File: config.mk
export PLATFORM = asap7
export DESIGN_NAME = keypad_entry_ctrl
export DESIGN_NICKNAME = d
export VERILOG_FILES = /design/src/rtl/keypad_pkg.sv /design/src/rtl/keypad_entry_ctrl_timer.sv /design/src/rtl/keypad_entry_ctrl.sv
export SDC_FILE = /design/constraint.sdc
export NUM_CORES = 1
export LEC_CHECK = 0
export BUFFER_PORTS_ARGS = -buffer_cell BUFx2_ASAP7_75t_R
export CORE_ASPECT_RATIO = 1.4
export CORE_MARGIN = 2
export CORE_UTILIZATION = 33
export CORNER = WC
export CTS_CLUSTER_SIZE = 24
export DETAILED_ROUTE_END_ITERATION = 16
export SYNTH_ARGS = -nofsm -noshare
export SYNTH_HDL_FRONTEND = slang
export SYNTH_SLANG_ARGS = --single-unit
File: constraint.sdc
# times in ps, capacitances in fF
create_clock -name clk -period 1565 [get_ports clk]
set_input_delay 156.5 -clock clk [delete_from_list [all_inputs] [get_ports clk]]
set_output_delay 156.5 -clock clk [all_outputs]
set_load 0.5 [all_outputs]
File: src/rtl/keypad_pkg.sv
// Shared key codes, FSM state type and key classification helper for the keypad entry path.
package keypad_pkg;

  localparam logic [3:0] KEY_CLEAR = 4'hA;
  localparam logic [3:0] KEY_ENTER = 4'hB;

  typedef enum logic [1:0] {
    IDLE    = 2'd0,
    COLLECT = 2'd1,
    PRESENT = 2'd2
  } state_e;

  function automatic logic is_digit(input logic [3:0] code);
    return code <= 4'd9;
  endfunction

endpackage

File: src/rtl/keypad_entry_ctrl_timer.sv
// Inactivity timer: counts enabled tick pulses and raises a registered expired flag
// once TIMEOUT_TICKS have been seen; holds until cleared.
module entry_timer #(
  parameter int unsigned TIMEOUT_TICKS = 8
) (
  input  logic clk,
  input  logic reset,
  input  logic clr_i,
  input  logic en_i,
  input  logic tick_i,
  output logic expired_o
);

  logic [7:0] count_q, count_d;
  logic       expired_q, expired_d;

  always_comb begin
    count_d   = count_q;
    expired_d = expired_q;
    if (clr_i) begin
      count_d   = '0;
      expired_d = 1'b0;
    end else if (en_i && tick_i && !expired_q) begin
      count_d   = count_q + 8'd1;
      expired_d = (count_d == 8'(TIMEOUT_TICKS));
    end
  end

  always_ff @(posedge clk or negedge reset) begin
    if (!reset) begin
      count_q   <= '0;
      expired_q <= 1'b0;
    end else begin
      count_q   <= count_d;
      expired_q <= expired_d;
    end
  end

  assign expired_o = expired_q;

endmodule

File: src/rtl/keypad_entry_ctrl.sv
// Keypad entry sequencer: collects NUM_DIGITS decimal keys into a binary value and
// presents it on a valid/ready handshake, with clear, enter, timeout and error handling.
module keypad_entry_ctrl
  import keypad_pkg::*;
#(
  parameter int unsigned NUM_DIGITS    = 4,
  parameter int unsigned VALUE_W       = 14,
  parameter int unsigned TIMEOUT_TICKS = 8
) (
  input  logic               clk,
  input  logic               reset,
  input  logic               tick,
  input  logic               key_valid,
  input  logic [3:0]         key_code,
  output logic               pw_valid,
  output logic [VALUE_W-1:0] pw_value,
  input  logic               pw_ready,
  output logic               busy,
  output logic [2:0]         digit_count,
  output logic               entry_error
);

  localparam logic [2:0] FULL_COUNT = 3'(NUM_DIGITS);

  state_e               state_q;
  logic [VALUE_W-1:0]   acc_q, acc_d;
  logic [VALUE_W+3:0]   acc_wide;
  logic [2:0]           cnt_q;
  logic                 pw_valid_q, busy_q, err_q;
  logic [VALUE_W-1:0]   pw_value_q;
  logic                 key_digit, key_taken, tmr_clr, tmr_en, expired;

  always_comb begin
    key_digit = key_valid && is_digit(key_code);
    key_taken = key_digit || (key_valid && (key_code == KEY_CLEAR || key_code == KEY_ENTER));
    acc_wide  = ({4'b0, acc_q} << 3) + ({4'b0, acc_q} << 1) + {VALUE_W'(0), key_code};
    acc_d     = acc_wide[VALUE_W-1:0];
    // Timer is frozen (neither cleared nor counting) while a value is presented.
    tmr_clr   = (state_q == IDLE) || (state_q == COLLECT && key_taken);
    tmr_en    = (state_q == COLLECT);
  end

  entry_timer #(
    .TIMEOUT_TICKS(TIMEOUT_TICKS)
  ) u_timer (
    .clk      (clk),
    .reset    (reset),
    .clr_i    (tmr_clr),
    .en_i     (tmr_en),
    .tick_i   (tick),
    .expired_o(expired)
  );

  always_ff @(posedge clk or negedge reset) begin
    if (!reset) begin
      state_q    <= IDLE;
      acc_q      <= '0;
      cnt_q      <= '0;
      pw_valid_q <= 1'b0;
      pw_value_q <= '0;
      busy_q     <= 1'b0;
      err_q      <= 1'b0;
    end else begin
      err_q <= 1'b0;
      unique case (state_q)
        IDLE: begin
          if (key_digit) begin
            acc_q   <= VALUE_W'(key_code);
            cnt_q   <= 3'd1;
            busy_q  <= 1'b1;
            state_q <= COLLECT;
          end
        end
        COLLECT: begin
          // Key handling takes precedence over a pending timeout in the same cycle.
          if (key_digit) begin
            if (cnt_q < FULL_COUNT) begin
              acc_q <= acc_d;
              cnt_q <= cnt_q + 3'd1;
            end else begin
              err_q <= 1'b1;
            end
          end else if (key_valid && key_code == KEY_ENTER) begin
            if (cnt_q == FULL_COUNT) begin
              pw_value_q <= acc_q;
              pw_valid_q <= 1'b1;
              state_q    <= PRESENT;
            end else begin
              err_q   <= 1'b1;
              acc_q   <= '0;
              cnt_q   <= '0;
              busy_q  <= 1'b0;
              state_q <= IDLE;
            end
          end else if (key_valid && key_code == KEY_CLEAR) begin
            acc_q   <= '0;
            cnt_q   <= '0;
            busy_q  <= 1'b0;
            state_q <= IDLE;
          end else if (expired) begin
            err_q   <= 1'b1;
            acc_q   <= '0;
            cnt_q   <= '0;
            busy_q  <= 1'b0;
            state_q <= IDLE;
          end
        end
        PRESENT: begin
          if (pw_ready) begin
            pw_valid_q <= 1'b0;
            acc_q      <= '0;
            cnt_q      <= '0;
            busy_q     <= 1'b0;
            state_q    <= IDLE;
          end
        end
        default: state_q <= IDLE;
      endcase
    end
  end

  assign pw_valid    = pw_valid_q;
  assign pw_value    = pw_value_q;
  assign busy        = busy_q;
  assign digit_count = cnt_q;
  assign entry_error = err_q;

endmodule

File: asap7_excerpts/config.mk
# Some lines of asap7/config.mk
# The design's config.mk overrides what is set with ?=.
export DONT_USE_CELLS          = *x1p*_ASAP7* *xp*_ASAP7*
export DONT_USE_CELLS          += SDF* ICG*
export MIN_ROUTING_LAYER       ?= M2
export MIN_CLK_ROUTING_LAYER   ?= M4
export MAX_ROUTING_LAYER       ?= M7
File: asap7_excerpts/tech.lef
# Some lines of asap7/lef/asap7_tech_1x_201209.lef
LAYER M2
  TYPE ROUTING ;
  DIRECTION HORIZONTAL ;
  WIDTH 0.018 ;
  PITCH 0.045 0.036 ;
END M2
LAYER M3
  TYPE ROUTING ;
  DIRECTION VERTICAL ;
  PITCH 0.036 ;
  WIDTH 0.018 ;
END M3
LAYER M4
  TYPE ROUTING ;
  DIRECTION HORIZONTAL ;
  PITCH 0.048 ;
  WIDTH 0.024 ;
END M4
LAYER M5
  TYPE ROUTING ;
  DIRECTION VERTICAL ;
  PITCH 0.048 ;
  WIDTH 0.024 ;
END M5
LAYER M6
  TYPE ROUTING ;
  DIRECTION HORIZONTAL ;
  PITCH 0.064 ;
  WIDTH 0.032 ;
END M6
LAYER M7
  TYPE ROUTING ;
  DIRECTION VERTICAL ;
  PITCH 0.064 ;
  WIDTH 0.032 ;
  TYPE ROUTING ;
  DIRECTION VERTICAL ;
END M7
# Some lines of asap7/lef/asap7sc7p5t_28_R_1x_220121a.lef
SITE asap7sc7p5t
  CLASS CORE ;
  SIZE 0.054 BY 0.270 ;
END asap7sc7p5t
File: asap7_excerpts/setRC.tcl
# Some lines of asap7/setRC.tcl
# Resistance in kohm and capacitance in fF, per um of wire. Final timing uses extracted values instead.
set_layer_rc -layer M2 -resistance 4.62311E-02 -capacitance 1.84542E-01
set_layer_rc -layer M3 -resistance 3.63251E-02 -capacitance 1.53955E-01
set_layer_rc -layer M4 -resistance 2.03083E-02 -capacitance 1.89434E-01
set_layer_rc -layer M5 -resistance 1.93005E-02 -capacitance 1.71593E-01
set_layer_rc -layer M6 -resistance 1.18619E-02 -capacitance 1.76146E-01
set_layer_rc -layer M7 -resistance 1.25311E-02 -capacitance 1.47030E-01
set_wire_rc -signal -resistance 3.23151E-02 -capacitance 1.73323E-01
set_wire_rc -clock -resistance 5.13971E-02 -capacitance 1.44549E-01
File: asap7_excerpts/cells.lib
/* Excerpt of the cell library that the flow read, with its values unchanged. It holds, for a
   selection of cell families, the type with the most instances after synthesis (run 1). Some cells
   of the worst setup path after synthesis (run 1) are included. Delay tables are given for some
   arcs of that path. Where several tables fit an arc's edges, the slowest sets its delay; tables
   that set no delay on this path are left out. Units and nominal conditions, the same in each file,
   are given once. Everything else is left out. */
/* asap7/lib/NLDM/asap7sc7p5t_AO_RVT_SS_nldm_211120.lib.gz */
library (asap7sc7p5t_AO_RVT_SS_nldm_211120) {
  delay_model : table_lookup;
  capacitive_load_unit (1,ff);
  leakage_power_unit : "1pW";
  time_unit : "1ps";
  voltage_unit : "1V";
  nom_temperature : 100;
  nom_voltage : 0.63;
  operating_conditions (PVT_0P63V_100C) {
    process : 1;
    temperature : 100;
    voltage : 0.63;
  }
  lu_table_template (delay_template_7x7_x1) {
    variable_1 : input_net_transition;
    variable_2 : total_output_net_capacitance;
  }
  cell (AO221x1_ASAP7_75t_R) {
    area : 0.1458;
    pin (Y) {
      direction : output;
      function : "(A1 * A2) + (B1 * B2) + (C)";
      timing () {
        related_pin : "A1";
        timing_sense : positive_unate;
        timing_type : combinational;
        when : "(A2 * B1 * !B2 * !C)";
        cell_fall (delay_template_7x7_x1) {
          index_1 ("5, 10, 20, 40, 80, 160, 320");
          index_2 ("0.72, 1.44, 2.88, 5.76, 11.52, 23.04, 46.08");
          values ( \
            "43.8162, 49.3071, 58.324, 73.8078, 102.435, 158.369, 269.809", \
            "45.0779, 50.5956, 59.5997, 75.0951, 103.714, 159.654, 271.094", \
            "47.1257, 52.6314, 61.6461, 77.1456, 105.769, 161.717, 273.154", \
            "50.811, 56.2564, 65.2759, 80.7764, 109.399, 165.354, 276.787", \
            "56.6467, 62.3162, 71.5462, 87.1488, 115.839, 171.767, 283.217", \
            "64.4962, 70.4711, 80.1167, 96.1829, 125.242, 181.413, 292.782", \
            "74.0873, 80.7401, 90.9556, 107.638, 137.192, 193.499, 305.312" \
          );
        }
      }
    }
    pin (A1) {
      direction : input;
      capacitance : 0.437155;
    }
    pin (A2) {
      direction : input;
      capacitance : 0.404668;
    }
    pin (B1) {
      direction : input;
      capacitance : 0.483656;
    }
    pin (B2) {
      direction : input;
      capacitance : 0.451061;
    }
    pin (C) {
      direction : input;
      capacitance : 0.447895;
    }
  }
}
/* asap7/lib/NLDM/asap7sc7p5t_INVBUF_RVT_SS_nldm_220122.lib.gz */
library (asap7sc7p5t_INVBUF_RVT_SS_nldm_211120) {
  lu_table_template (delay_template_7x7_x1) {
    variable_1 : input_net_transition;
    variable_2 : total_output_net_capacitance;
  }
  cell (BUFx2_ASAP7_75t_R) {
    area : 0.0729;
    pin (Y) {
      direction : output;
      function : "A";
      timing () {
        related_pin : "A";
        timing_sense : positive_unate;
        timing_type : combinational;
        cell_fall (delay_template_7x7_x1) {
          index_1 ("5, 10, 20, 40, 80, 160, 320");
          index_2 ("1.44, 2.88, 5.76, 11.52, 23.04, 46.08, 92.16");
          values ( \
            "27.6902, 32.3373, 40.2369, 54.6986, 82.7959, 138.678, 250.223", \
            "29.3422, 33.9744, 41.8852, 56.3616, 84.4575, 140.361, 251.908", \
            "32.9584, 37.607, 45.5072, 60.0092, 88.1342, 144.035, 255.588", \
            "39.9892, 44.6455, 52.5143, 66.8659, 94.9252, 150.788, 262.339", \
            "51.0861, 56.051, 64.2226, 78.8034, 106.827, 162.144, 273.686", \
            "65.5947, 71.0918, 79.6918, 94.6481, 122.853, 178.479, 288.892", \
            "84.2326, 90.3932, 99.7744, 115.247, 143.56, 199.475, 310.949" \
          );
        }
      }
    }
    pin (A) {
      direction : input;
      capacitance : 0.5065;
    }
  }
  cell (INVx1_ASAP7_75t_R) {
    area : 0.04374;
    leakage_power () {
      value : 707.158;
    }
    pin (Y) {
      direction : output;
      function : "!A";
    }
    pin (A) {
      direction : input;
      capacitance : 0.578766;
    }
  }
}
/* asap7/lib/NLDM/asap7sc7p5t_OA_RVT_SS_nldm_211120.lib.gz */
library (asap7sc7p5t_OA_RVT_SS_nldm_211120) {
  cell (OA21x2_ASAP7_75t_R) {
    area : 0.10206;
    leakage_power () {
      value : 2495.68;
    }
    pin (Y) {
      direction : output;
      function : "(A1 * B) + (A2 * B)";
    }
    pin (A1) {
      direction : input;
      capacitance : 0.513005;
    }
    pin (A2) {
      direction : input;
      capacitance : 0.542924;
    }
    pin (B) {
      direction : input;
      capacitance : 0.531608;
    }
  }
}
/* asap7/lib/NLDM/asap7sc7p5t_SEQ_RVT_SS_nldm_220123.lib */
library (asap7sc7p5t_SEQ_RVT_SS_nldm_220123) {
  cell (DFFASRHQNx1_ASAP7_75t_R) {
    area : 0.37908;
    leakage_power () {
      value : 4004.39;
    }
    pin (QN) {
      direction : output;
      function : "IQN";
    }
    pin (CLK) {
      direction : input;
      capacitance : 0.433982;
    }
    pin (D) {
      direction : input;
      capacitance : 0.527811;
    }
    pin (RESETN) {
      direction : input;
      capacitance : 0.704025;
    }
    pin (SETN) {
      direction : input;
      capacitance : 1.02641;
    }
    ff (IQN,IQNN) {
      clear : "!SETN";
      clocked_on : "CLK";
      next_state : "!D";
      preset : "!RESETN";
    }
  }
}
/* asap7/lib/NLDM/asap7sc7p5t_SIMPLE_RVT_SS_nldm_211120.lib.gz */
library (asap7sc7p5t_SIMPLE_RVT_SS_nldm_211120) {
  lu_table_template (delay_template_7x7_x1) {
    variable_1 : input_net_transition;
    variable_2 : total_output_net_capacitance;
  }
  cell (FAx1_ASAP7_75t_R) {
    area : 0.20412;
    pin (CON) {
      direction : output;
      function : "(!A * !B) + (!A * !CI) + (!B * !CI)";
    }
    pin (SN) {
      direction : output;
      function : "(A * B * !CI) + (A * !B * CI) + (!A * B * CI) + (!A * !B * !CI)";
      timing () {
        related_pin : "CON";
        timing_sense : negative_unate;
        timing_type : combinational_rise;
        when : "(!A * !B * CI)";
        cell_rise (delay_template_7x7_x1) {
          index_1 ("5, 10, 20, 40, 80, 160, 320");
          index_2 ("0.72, 1.44, 2.88, 5.76, 11.52, 23.04, 46.08");
          values ( \
            "16.7774, 23.7488, 37.4949, 64.8191, 119.368, 228.404, 446.435", \
            "18.358, 25.3699, 39.1815, 66.5513, 121.105, 230.174, 448.224", \
            "21.6445, 28.663, 42.5902, 69.954, 124.548, 233.588, 451.647", \
            "27.8997, 35.5538, 49.4286, 76.8339, 131.51, 240.609, 458.352", \
            "36.1527, 46.5945, 63.2073, 90.8111, 145.559, 254.219, 472.064", \
            "46.6791, 60.9076, 83.5518, 117.726, 173.54, 281.482, 499.62", \
            "60.2855, 79.2648, 109.842, 156.088, 227.068, 337.138, 555.501" \
          );
        }
      }
    }
    pin (A) {
      direction : input;
      capacitance : 1.68142;
    }
    pin (B) {
      direction : input;
      capacitance : 1.83977;
    }
    pin (CI) {
      direction : input;
      capacitance : 1.3961;
    }
  }
  cell (NAND2x1_ASAP7_75t_R) {
    area : 0.08748;
    leakage_power () {
      value : 1019.9;
    }
    pin (Y) {
      direction : output;
      function : "(!A) + (!B)";
    }
    pin (A) {
      direction : input;
      capacitance : 0.924899;
    }
    pin (B) {
      direction : input;
      capacitance : 0.924444;
    }
  }
  cell (XNOR2x2_ASAP7_75t_R) {
    area : 0.16038;
    leakage_power () {
      value : 3279.96;
    }
    pin (Y) {
      direction : output;
      function : "(A * B) + (!A * !B)";
    }
    pin (A) {
      direction : input;
      capacitance : 0.902191;
    }
    pin (B) {
      direction : input;
      capacitance : 0.858791;
    }
  }
}
; ---- The excerpt's cells in the synthesized netlist (run 1)
[synth_cell_usage]
columns = lib_cell, n, total_area_um2
row1 = DFFASRHQNx1, 45, 17.059
row2 = INVx1, 42, 1.837
row3 = NAND2x1, 34, 2.974
row4 = OA21x2, 29, 2.960
row5 = XNOR2x2, 23, 3.689
row6 = BUFx2, 15, 1.094
row7 = FAx1, 1, 0.204
row8 = AO221x1, 1, 0.146
row9 = other types (35), 184, 19.421
row10 = all cells, 374, 49.382

; ---- Cell delays on the worst setup path before layout (run 1)
; OpenSTA, ideal clock, no wires.
[synth_launch]
kind = input -> register
input_arrival_ps = 156.5
[synth_path_arcs]
columns = lib_cell, pins, edge_in_out, input_slew_ps, fanout, output_load_fF, arc_delay_ps
row1 = INVx6, A to Y, fall to rise, 0.0, 3, 2.70, 5.8
row2 = FAx1, A to CON, rise to fall, 8.4, 4, 3.31, 44.9
row3 = FAx1, CON to SN, fall to rise, 87.2, 2, 2.07, 55.4
row4 = OAI21x1, B to Y, rise to fall, 115.6, 2, 1.00, 34.7
row5 = OR2x2, B to Y, fall to fall, 38.4, 3, 2.37, 47.9
row6 = AO221x1, A1 to Y, fall to fall, 22.4, 3, 1.91, 56.0
row7 = AO21x1, A1 to Y, fall to fall, 31.1, 4, 3.15, 51.2
row8 = AO21x1, A1 to Y, fall to fall, 38.4, 1, 0.43, 37.6
row9 = AO32x1, A3 to Y, fall to fall, 13.0, 1, 0.51, 45.1
row10 = BUFx2, A to Y, fall to fall, 16.6, 1, 0.52, 28.8
[synth_capture]
arrival_ps = 563.8
required_time_ps = 1553.8
slack_ps = 990.0

==> impl_metrics.yaml, run 1 <==
sta:
  final.setup.tns_ps: 0
  setup_viol: 0
  finalMaxSlewViolations: 0
  min_period_ps: 616
  worstMarginPinSlew_ps: 266
  fin_ws_ps: 949
  slew_headroom: 0.168
  hold_viol: 0
  rsz0062_at_grt: "false"
  clock_skew_ps: 6.67
  fmax_ghz: 1.62
  finalCritPeriodShare: 0.393
  hold-worst-slack_ps: 75.2
power:
  total_power_w: 0.000140
  power_density_mw_per_mm2: 2540
  p_leak_nw: 545
  ir_drop_v: 0.000772
drt:
  via_per_inst: 6.27
  wl_per_cell_um: 1.82
  drc: 0
  routed_wl_um: 978
  dr_total_vias: 3362
  drtAntennaViolNets: 0
  drt-pass1-iter-count: 3
  drtIter0Drc: 115
min_path:
  hold_path_class: "in -> async"
synth:
  synth_compound_area_frac: 0.196
  synthArstFlopShare: 1.00
  ys_types: 43
  ys_ff_latch: 45
  synth_comb_area_leader: "simple AND/OR/NAND/NOR gates"
  synth_common_cells: "45 x DFFASRHQNx1, 42 x INVx1, 34 x NAND2x1, 29 x OA21x2, 23 x XNOR2x2"
  yosys_most_used_dff: "DFFASRHQNx1"
  synth_xor_xnor_area_share: 0.111
  yosys-top-cells-area: "DFFASRHQNx1 35%, XNOR2x2 7.5%, NAND2x1 6.0%"
  syn_inst: 374
  avgSynthCellArea_um2: 0.132
  syn_area_um2: 49.4
  ys_seq_area_frac: 0.345
  yosysMostFrequentCell: "DFFASRHQNx1"
  synth_simple_gate_area_frac: 0.237
  synth_top_area_share: 0.345
  yosysTopAreaCell: "DFFASRHQNx1"
  synthAdderAreaFrac: 0.0174
  synth.yosys.warnings: 1
clock_network:
  cts_root_buf: "BUFx4"
  clockBufferDepth: 2
  cts_hold_buf: 0
  clock_latency_ps: 86
  cts_tree: "built"
  clock-sinks: 45
  postCtsSetupBuffers: 0
  ctsResizeCount: 0
  numCtsBuffers: 5
  clk_pin_slew_ps: 44
  htreeDepth: 2
global_routing:
  grt_pass1_wl_um: 1570
  grt_start_max_net_pins: 31
  grt_pass1_vias: 3246
  overflow: 0
  grt_use_total: 0.0444
critical_path:
  reg2reg_slack_ps: 949
  ff2ff_path_depth: 7
  worstSetupPathType: "reg -> reg"
  crit_path_end_kind: "flop"
  r2r_start: "acc_q[2]"
  worstPathArrival_ps: 676
  rr_endpoint: "acc_q[13]"
  required_ps: 1625
  startpoint_type: "flop"
  crit_path_max_fanout: 10
finish:
  drive_gt1_frac: 0.328
  final_nets: 439
  syn_to_final_growth_pct: 11.5
  fin_util: 0.375
  antenna_cells: 0
  final.fill_count: 736
placed_design:
  dp_hpwl_um: 742
  numPortBuffers: 28
  dp_slack_ps: 930
  place_congestion: 0.551
flow_run:
  cap_violations: 0
outcome:
  status: "complete, no violations"
floorplanning:
  ioPinCount: 29
  num_rows: 53
  core_um2: 147
  start_util: 0.336
  die_y_um: 18.5
  die-width_um: 14.3
  die-area_um2: 265
## report_power, final
| group | internal [W] | switching (W) |
|---|---|---|
| registers | 0.0000281 | 0.0000143 |
| clock network | 0.00000730 | 0.00000997 |
| logic | 0.0000461 | 0.0000336 |
## layout by cell type, fill, tap and decap left out, types with 4 or more instances in the layout
master and instances:
TIEHIx1 45, AND3x1 21, INVx1 42, OAI21x1 11, NAND2x1 34, OA21x2 29
OR4x1 8, XNOR2x2 23, AO21x1 21, BUFx2 30, XOR2x2 10, AO22x1 4
NOR2x1 13, MAJx2 5, AOI21x1 5, OR2x2 11, AO32x1 6, OR3x1 20
AND2x2 13, DFFASRHQNx1 45, OA211x2 4, BUFx4 5
## per-layer routing
| metal | track usage | wire, um | vias to the layer above |
|---|---|---|---|
| M1 | - | - | 1308 |
| M2 | 0.0841 | 342 | 1905 |
| M3 | 0.103 | 544 | 129 |
| M4 | 0.0167 | 67 | 20 |
| M5 | 0.00973 | 23 | 0 |
| M6 | 0 | 0 | 0 |
| M7 | 0 | 0 | - |
## registers in the layout, summed over array words and instances (netlist names)
name               count
u_timer.expired_o      1
pw_value              14
digit_count            3
busy                   1
pw_valid               1
acc_q                 14
state_q                2
entry_error            1
u_timer.count_q        8
## worst max-delay path, cell delays in order (launching register included)
cell	delay (ps)
DFFASRHQNx1	160
FAx1	166
OAI21x1	29
OR2x2	43
AO221x1	56
AO21x1	54
AND4x1	53
OR4x1	26
## stage by stage
step	cell area, um2	instances
final	55.0	536
after CTS	55.0	536
after global routing	55.0	536
after global placement	54.1	528
after floorplan	51.3	418
after detailed placement	54.1	528
## final cells by class
cell class / count / area [um2] / share of cell area
flip-flops and latches: 45 / 17.1 / 0.310
inverters: 45 / 2.08 / 0.0379
repair buffers: 30 / 2.19 / 0.0397
well taps: 106 / 3.09 / 0.0562
tie cells: 45 / 1.97 / 0.0358
clock buffers: 6 / 0.714 / 0.0130
clock inverters: 2 / 0.204 / 0.00371
multi-input cells: 257 / 27.7 / 0.504
## how the worst max path moves through the flow
stage,start,to,slack (ps)
after global placement,key_code[3],acc_q[13],941
final,acc_q[2],acc_q[13],949
after global routing,acc_q[2],acc_q[13],931
after CTS,acc_q[2],acc_q[13],950
after floorplan,key_code[3],acc_q[11],990
after detailed placement,key_code[3],acc_q[13],930
## cell families (layout without fill, tap and decap cells)
| family | count (synthesis) | count (layout) |
|---|---|---|
| simple gates | 129 | 129 |
| fa+ha+maj | 6 | 6 |
| compound gates | 88 | 88 |
| buf+inv | 71 | 83 |
| xor+xnor | 34 | 34 |
| other cells | 1 | 45 |
| flops | 45 | 45 |
Note: power is estimated with default switching activity, not from simulation.
==> run 2: changes to the inputs <==
--- a/config.mk
+++ b/config.mk
@@ -5,6 +5,7 @@
 export SDC_FILE = /design/constraint.sdc
 export NUM_CORES = 1
 export LEC_CHECK = 0
+export ABC_AREA = 1
 export BUFFER_PORTS_ARGS = -buffer_cell BUFx2_ASAP7_75t_R
 export CORE_ASPECT_RATIO = 1.4
 export CORE_MARGIN = 2
==> constraint.sdc (replaced) <==
# times in ps, capacitances in fF
create_clock -name clk -period 545 [get_ports clk]
set_input_delay 54.5 -clock clk [delete_from_list [all_inputs] [get_ports clk]]
set_output_delay 54.5 -clock clk [all_outputs]
set_load 0.5 [all_outputs]
==> run 2 against run 1 <==
Against the previous run:
- largest power group unchanged
- synthesized cell count down 4.8%
- via count down 10%
- utilization up 2.0 points
- sequential cell count unchanged
- area after synthesis down 6.3%
- global-route usage up 0.088 points
- combinational power up 120%
- routed wire length down 11%
- highest routed layer unchanged
- final area down 1.8%
- hold slack worse by 63 ps
==> impl_metrics.yaml, run 2 <==
finish:
  seq_area_um2: 17.1
  layout.cells.non_filler: 538
  final_nets: 445
  final_cell_mix: "60 x INVx1, 45 x DFFASRHQNx1, 45 x TIEHIx1"
  multi_input_area_um2: 25.0
  syn_to_final_growth_pct: 16.8
  final.fill_count: 700
  antenna_cells: 0
  drive_gt1_frac: 0.291
  final_common_cell: "INVx1"
  final_area_um2: 54.0
placed_design:
  dp_hpwl_um: 714
  dpl.cell_count: 530
  numPortBuffers: 28
  dpl_cell_area_um2: 53.0
  place_congestion: 0.563
floorplanning:
  die-area_um2: 252
  start_util: 0.338
  num_rows: 51
  die_y_um: 18.0
  core_um2: 137
  ioPinCount: 29
  die-width_um: 14.0
sta:
  finalCritPeriodShare: 0.934
  rsz0062_at_grt: "false"
  hold-worst-slack_ps: 12.4
  setup_viol: 0
  finalMaxSlewViolations: 0
  min_period_ps: 509
  clock_skew_ps: 7.00
  final.setup.tns_ps: 0
  slew_headroom: 0.206
  hold_viol: 0
  worstMarginPinSlew_ps: 254
  fmax_ghz: 1.96
power:
  pwr-share-seq: 0.308
  p_int_w: 0.000181
  switching_share: 0.434
  power_density_mw_per_mm2: 5950
  p_leak_nw: 568
  p_sw_w: 0.000140
  total_power_w: 0.000321
  clkPwrFrac: 0.139
  p_comb_frac: 0.552
  ir_drop_v: 0.00195
critical_path:
  r2r_start: "digit_count[2]"
  crit_path_max_fanout: 13
  required_ps: 602
  ff2ff_path_depth: 9
  rr_endpoint: "acc_q[8]"
  worstSetupPathType: "reg -> reg"
  reg2reg_slack_ps: 36
  worstPathArrival_ps: 566
  crit_path_end_kind: "flop"
  startpoint_type: "flop"
drt:
  drc: 0
  wl_per_cell_um: 1.62
  routed_wl_um: 871
  drtIter0Drc: 64
  via_per_inst: 5.63
  drt-pass1-iter-count: 3
  dr_total_vias: 3027
  wl_m4_um: 58
  drtAntennaViolNets: 0
  wl_m3_um: 485
  top_layer_used: "M5"
  m2_length_um: 313
min_path:
  hold_path_class: "in -> async"
clock_network:
  clockBufferDepth: 2
  clk_pin_slew_ps: 45
  cts_hold_buf: 0
  clock-sinks: 45
  htreeDepth: 2
  postCtsSetupBuffers: 0
  numCtsBuffers: 5
  cts_tree: "built"
  clock_latency_ps: 87
  ctsResizeCount: 0
  cts_root_buf: "BUFx4"
synth:
  syn_inst: 356
  ys_ff_latch: 45
  synth_common_cells: "60 x INVx1, 45 x DFFASRHQNx1, 38 x NOR2x1, 32 x NAND2x1, 26 x AO21x1"
  synthArstFlopShare: 1.00
  ys_seq_area_frac: 0.369
  yosysTopAreaCell: "DFFASRHQNx1"
  synth.yosys.warnings: 1
  synth_top_area_share: 0.369
  yosysMostFrequentCell: "INVx1"
  yosys-top-cells-area: "DFFASRHQNx1 37%, XOR2x2 7.6%, NOR2x1 7.2%"
  syn_area_um2: 46.3
  avgSynthCellArea_um2: 0.130
  yosys_most_used_dff: "DFFASRHQNx1"
  ys_types: 38
global_routing:
  grt_pass1_wl_um: 1490
  grt_start_max_net_pins: 37
  overflow: 0
  grt_use_total: 0.0453
  grt_pass1_vias: 3061
flow_run:
  cap_violations: 0
outcome:
  status: "complete, no violations"
-- run 2: changes by cell type in the layout (fill, tap and decap cells not counted), moves of 11 or more --
| cell | previous run | this run |
|---|---|---|
| NOR2x1 | 13 | 38 |
| AND3x1 | 21 | 4 |
| OA21x2 | 29 | 8 |
| INVx1 | 42 | 60 |
| OR3x1 | 20 | 6 |
| OAI21x1 | 11 | 25 |
| XNOR2x2 | 23 | 5 |
| XOR2x2 | 10 | 22 |
| OR2x2 | 11 | 0 |
-- run 2: critical path, stage by stage, from the launching register on --
cell         delay, ps
DFFASRHQNx1        126
INVx4               32
AND4x1              57
NAND2x1             22
AND2x2              35
OAI21x1             47
NOR2x2              72
INVx6               38
NAND2x1             24
OAI21x1             16
-- run 2: worst max path at each step --
stage	slack, ps	startpoint	end	depth (start not counted)
after floorplan	27	acc_q[0]	acc_q[13]	11
after global placement	45	acc_q[0]	acc_q[13]	11
after detailed placement	38	acc_q[0]	acc_q[13]	11
after CTS	30	acc_q[0]	acc_q[13]	11
after global routing	6	acc_q[0]	acc_q[12]	11
final	36	digit_count[2]	acc_q[8]	9
-- run 2: cell type report --
cell class / count / share of cell area
Multi-Input combinational cell: 231 / 0.463
Sequential cell: 45 / 0.316
Inverter: 71 / 0.0626
Tap cell: 102 / 0.0550
Timing Repair Buffer: 36 / 0.0488
Tie cell: 45 / 0.0364
Clock buffer: 5 / 0.00944
Clock inverter: 3 / 0.00944
-- run 2: per-stage QoR --
| stage | setup WS, ps | utilization |
|---|---|---|
| after floorplan | 27.2 | - |
| after global placement | 45.1 | 0.388 |
| after detailed placement | 37.7 | 0.388 |
| after CTS | 30.0 | 0.395 |
| after global routing | 5.56 | 0.395 |
| final | 35.9 | 0.395 |
-- run 2: power by group through the flow --
| stage | combinational [W] | clock, W | sequential [W] |
|---|---|---|---|
| 2_1_floorplan | 0.000158 | 0 | 0.0000972 |
| 3_3_place_gp | 0.000178 | 0 | 0.000101 |
| 3_5_place_dp | 0.000179 | 0 | 0.000101 |
| 4_1_cts | 0.000180 | 0.0000458 | 0.0000995 |
| 5_1_grt | 0.000189 | 0.0000480 | 0.000101 |
| 6_report | 0.000177 | 0.0000448 | 0.0000990 |
-- run 2: kinds of logic after synthesis --
family          share of synthesized area
simple gates                        0.234
compound gates                      0.208
buf+inv                            0.0904
flops                               0.369
xor+xnor                           0.0935
fa+ha+maj                         0.00441
other cells                      0.000945
-- run 2: per-layer routing --
metal,global-route usage,up-vias
M1,-,1230
M2,0.0910,1682
M3,0.101,98
M4,0.0160,17
M5,0.0108,0
M6,0,0
M7,0,-
==> run 3: changes to the inputs <==
==> constraint.sdc (replaced) <==
# times in ps, capacitances in fF
create_clock -name clk -period 490 [get_ports clk]
set_input_delay 49 -clock clk [delete_from_list [all_inputs] [get_ports clk]]
set_output_delay 49 -clock clk [all_outputs]
set_load 0.5 [all_outputs]
==> run 3 against run 2 <==
Against the previous run:
- sequential power increased by 9%
- sequential share of layout area decreased by 0.70 points
- die area unchanged
- non-clock buffer count increased by 19
- hold slack got worse by 3.7 ps
- clock skew decreased by 0.27 ps
- critical path depth increased by 2
==> impl_metrics.yaml, run 3 (synthesis gave the netlist of run 2 again) <==
outcome:
  status: "complete, no violations"
global_routing:
  grt_pass1_vias: 3103
  overflow: 0
  grt_start_max_net_pins: 31
  grt_pass1_wl_um: 1450
  grt_use_total: 0.0441
critical_path:
  reg2reg_slack_ps: 2
  r2r_start: "acc_q[0]"
  required_ps: 547
  worstPathArrival_ps: 546
  rr_endpoint: "acc_q[10]"
  crit_path_end_kind: "flop"
  ff2ff_path_depth: 11
  crit_path_max_fanout: 3
  worstSetupPathType: "reg -> reg"
  startpoint_type: "flop"
finish:
  seq_area_um2: 17.1
  final.fill_count: 696
  syn_to_final_growth_pct: 19.4
  final_nets: 464
  final_common_cell: "INVx1"
  final_cell_mix: "60 x INVx1, 50 x BUFx2, 45 x DFFASRHQNx1, 45 x TIEHIx1, 38 x NOR2x1"
  antenna_cells: 0
  drive_gt1_frac: 0.321
  multi_input_area_um2: 25.0
  layout.cells.non_filler: 557
placed_design:
  dpl.cell_count: 542
  dp_hpwl_um: 717
  place_congestion: 0.550
  numPortBuffers: 28
flow_run:
  cap_violations: 0
clock_network:
  numCtsBuffers: 5
  htreeDepth: 2
  cts_root_buf: "BUFx4"
  clock-sinks: 45
  clock_latency_ps: 86
  clk_pin_slew_ps: 42
  cts_tree: "built"
  clockBufferDepth: 2
min_path:
  min_to: "state_q[1]"
  hold_start: "pw_ready"
  hold_depth: 3
  hold_path_class: "in -> reg"
drt:
  dr_total_vias: 3072
  drtIter0Drc: 37
  drc: 0
  routed_wl_um: 876
  wl_per_cell_um: 1.57
  wl_m3_um: 493
  m2_length_um: 314
  wl_m4_um: 52
  via_per_inst: 5.52
  drtAntennaViolNets: 0
  drt-pass1-iter-count: 2
power:
  ir_drop_v: 0.00211
  power_density_mw_per_mm2: 6580
  p_leak_nw: 600
sta:
  final.setup.tns_ps: 0
  clock_skew_ps: 6.73
  setup_viol: 0
  worstMarginPinSlew_ps: 201
  slew_headroom: 0.371
  hold_viol: 0
  rsz0062_at_grt: "true"
  finalMaxSlewViolations: 0
  min_period_ps: 488
  finalCritPeriodShare: 0.997
  fmax_ghz: 2.05
floorplanning:
  ioPinCount: 29
  die-width_um: 14.0
  start_util: 0.338
  die_y_um: 18.0
  core_um2: 137
  num_rows: 51
  die-area_um2: 252
run 3: power breakdown:
part / internal [W] / total (W) / switching (W)
Clock: 0.0000170 / 0.0000475 / 0.0000305
Combinational: 0.000101 / 0.000208 / 0.000106
Sequential: 0.0000893 / 0.000108 / 0.0000190
run 3: what timing repair did:
action                     4_1_cts  5_1_grt
pin swaps                        5        4
resized for setup                2        0
setup buffers                    3        3
setup endpoints to repair        5        7
hold buffers                     1        0
hold endpoints to repair        29        0
gates cloned                     0        0
run 3: worst max path at each step:
stage                     startpoint  cells after the start        end
after CTS                   acc_q[0]                     11   acc_q[9]
after global placement      acc_q[0]                     11   acc_q[8]
after detailed placement    acc_q[2]                     11   acc_q[9]
after global routing        acc_q[2]                     11  acc_q[12]
after floorplan             acc_q[2]                     11  acc_q[13]
final                       acc_q[0]                     11  acc_q[10]
run 3: stage by stage:
stage	power, W	setup WS [ps]	utilization	instance area [um2]	hold slack [ps]
3_5_place_dp	0.000317	1.08	0.394	54.0	82.5
3_3_place_gp	0.000315	14.9	0.394	54.0	82.5
4_1_cts	0.000365	-2.50	0.402	55.1	7.09
5_1_grt	0.000382	-22.7	0.404	55.3	6.59
2_1_floorplan	0.000284	-20.7	-	48.2	20.8
6_report	0.000364	1.61	0.404	55.3	8.70
run 3: layout make-up:
cell class / count / area share
repair buffers: 55 / 0.0744
inverters: 71 / 0.0612
clock buffers: 5 / 0.00923
clock inverters: 3 / 0.00475
multi-input cells: 231 / 0.452
well taps: 102 / 0.0538
tie cells: 45 / 0.0356
flip-flops and latches: 45 / 0.309
run 3: per-layer routing:
| layer | up-vias | track usage | part of all wire |
|---|---|---|---|
| M7 | - | 0 | 0 |
| M6 | 0 | 0 | 0 |
| M5 | 0 | 0.0106 | 0.018 |
| M4 | 17 | 0.0155 | 0.059 |
| M3 | 93 | 0.102 | 0.56 |
| M2 | 1694 | 0.0829 | 0.36 |
| M1 | 1268 | - | - |
run 3: critical path, stage by stage (launching register included):
cell and delay (ps):
DFFASRHQNx1 113, FAx1 95, INVx1 29, NOR2x1 22, INVx1 20, OAI21x1 24, INVx1 23, OAI21x1 21
AOI21x1 34, OAI21x1 25, AND2x2 35, OAI21x1 17
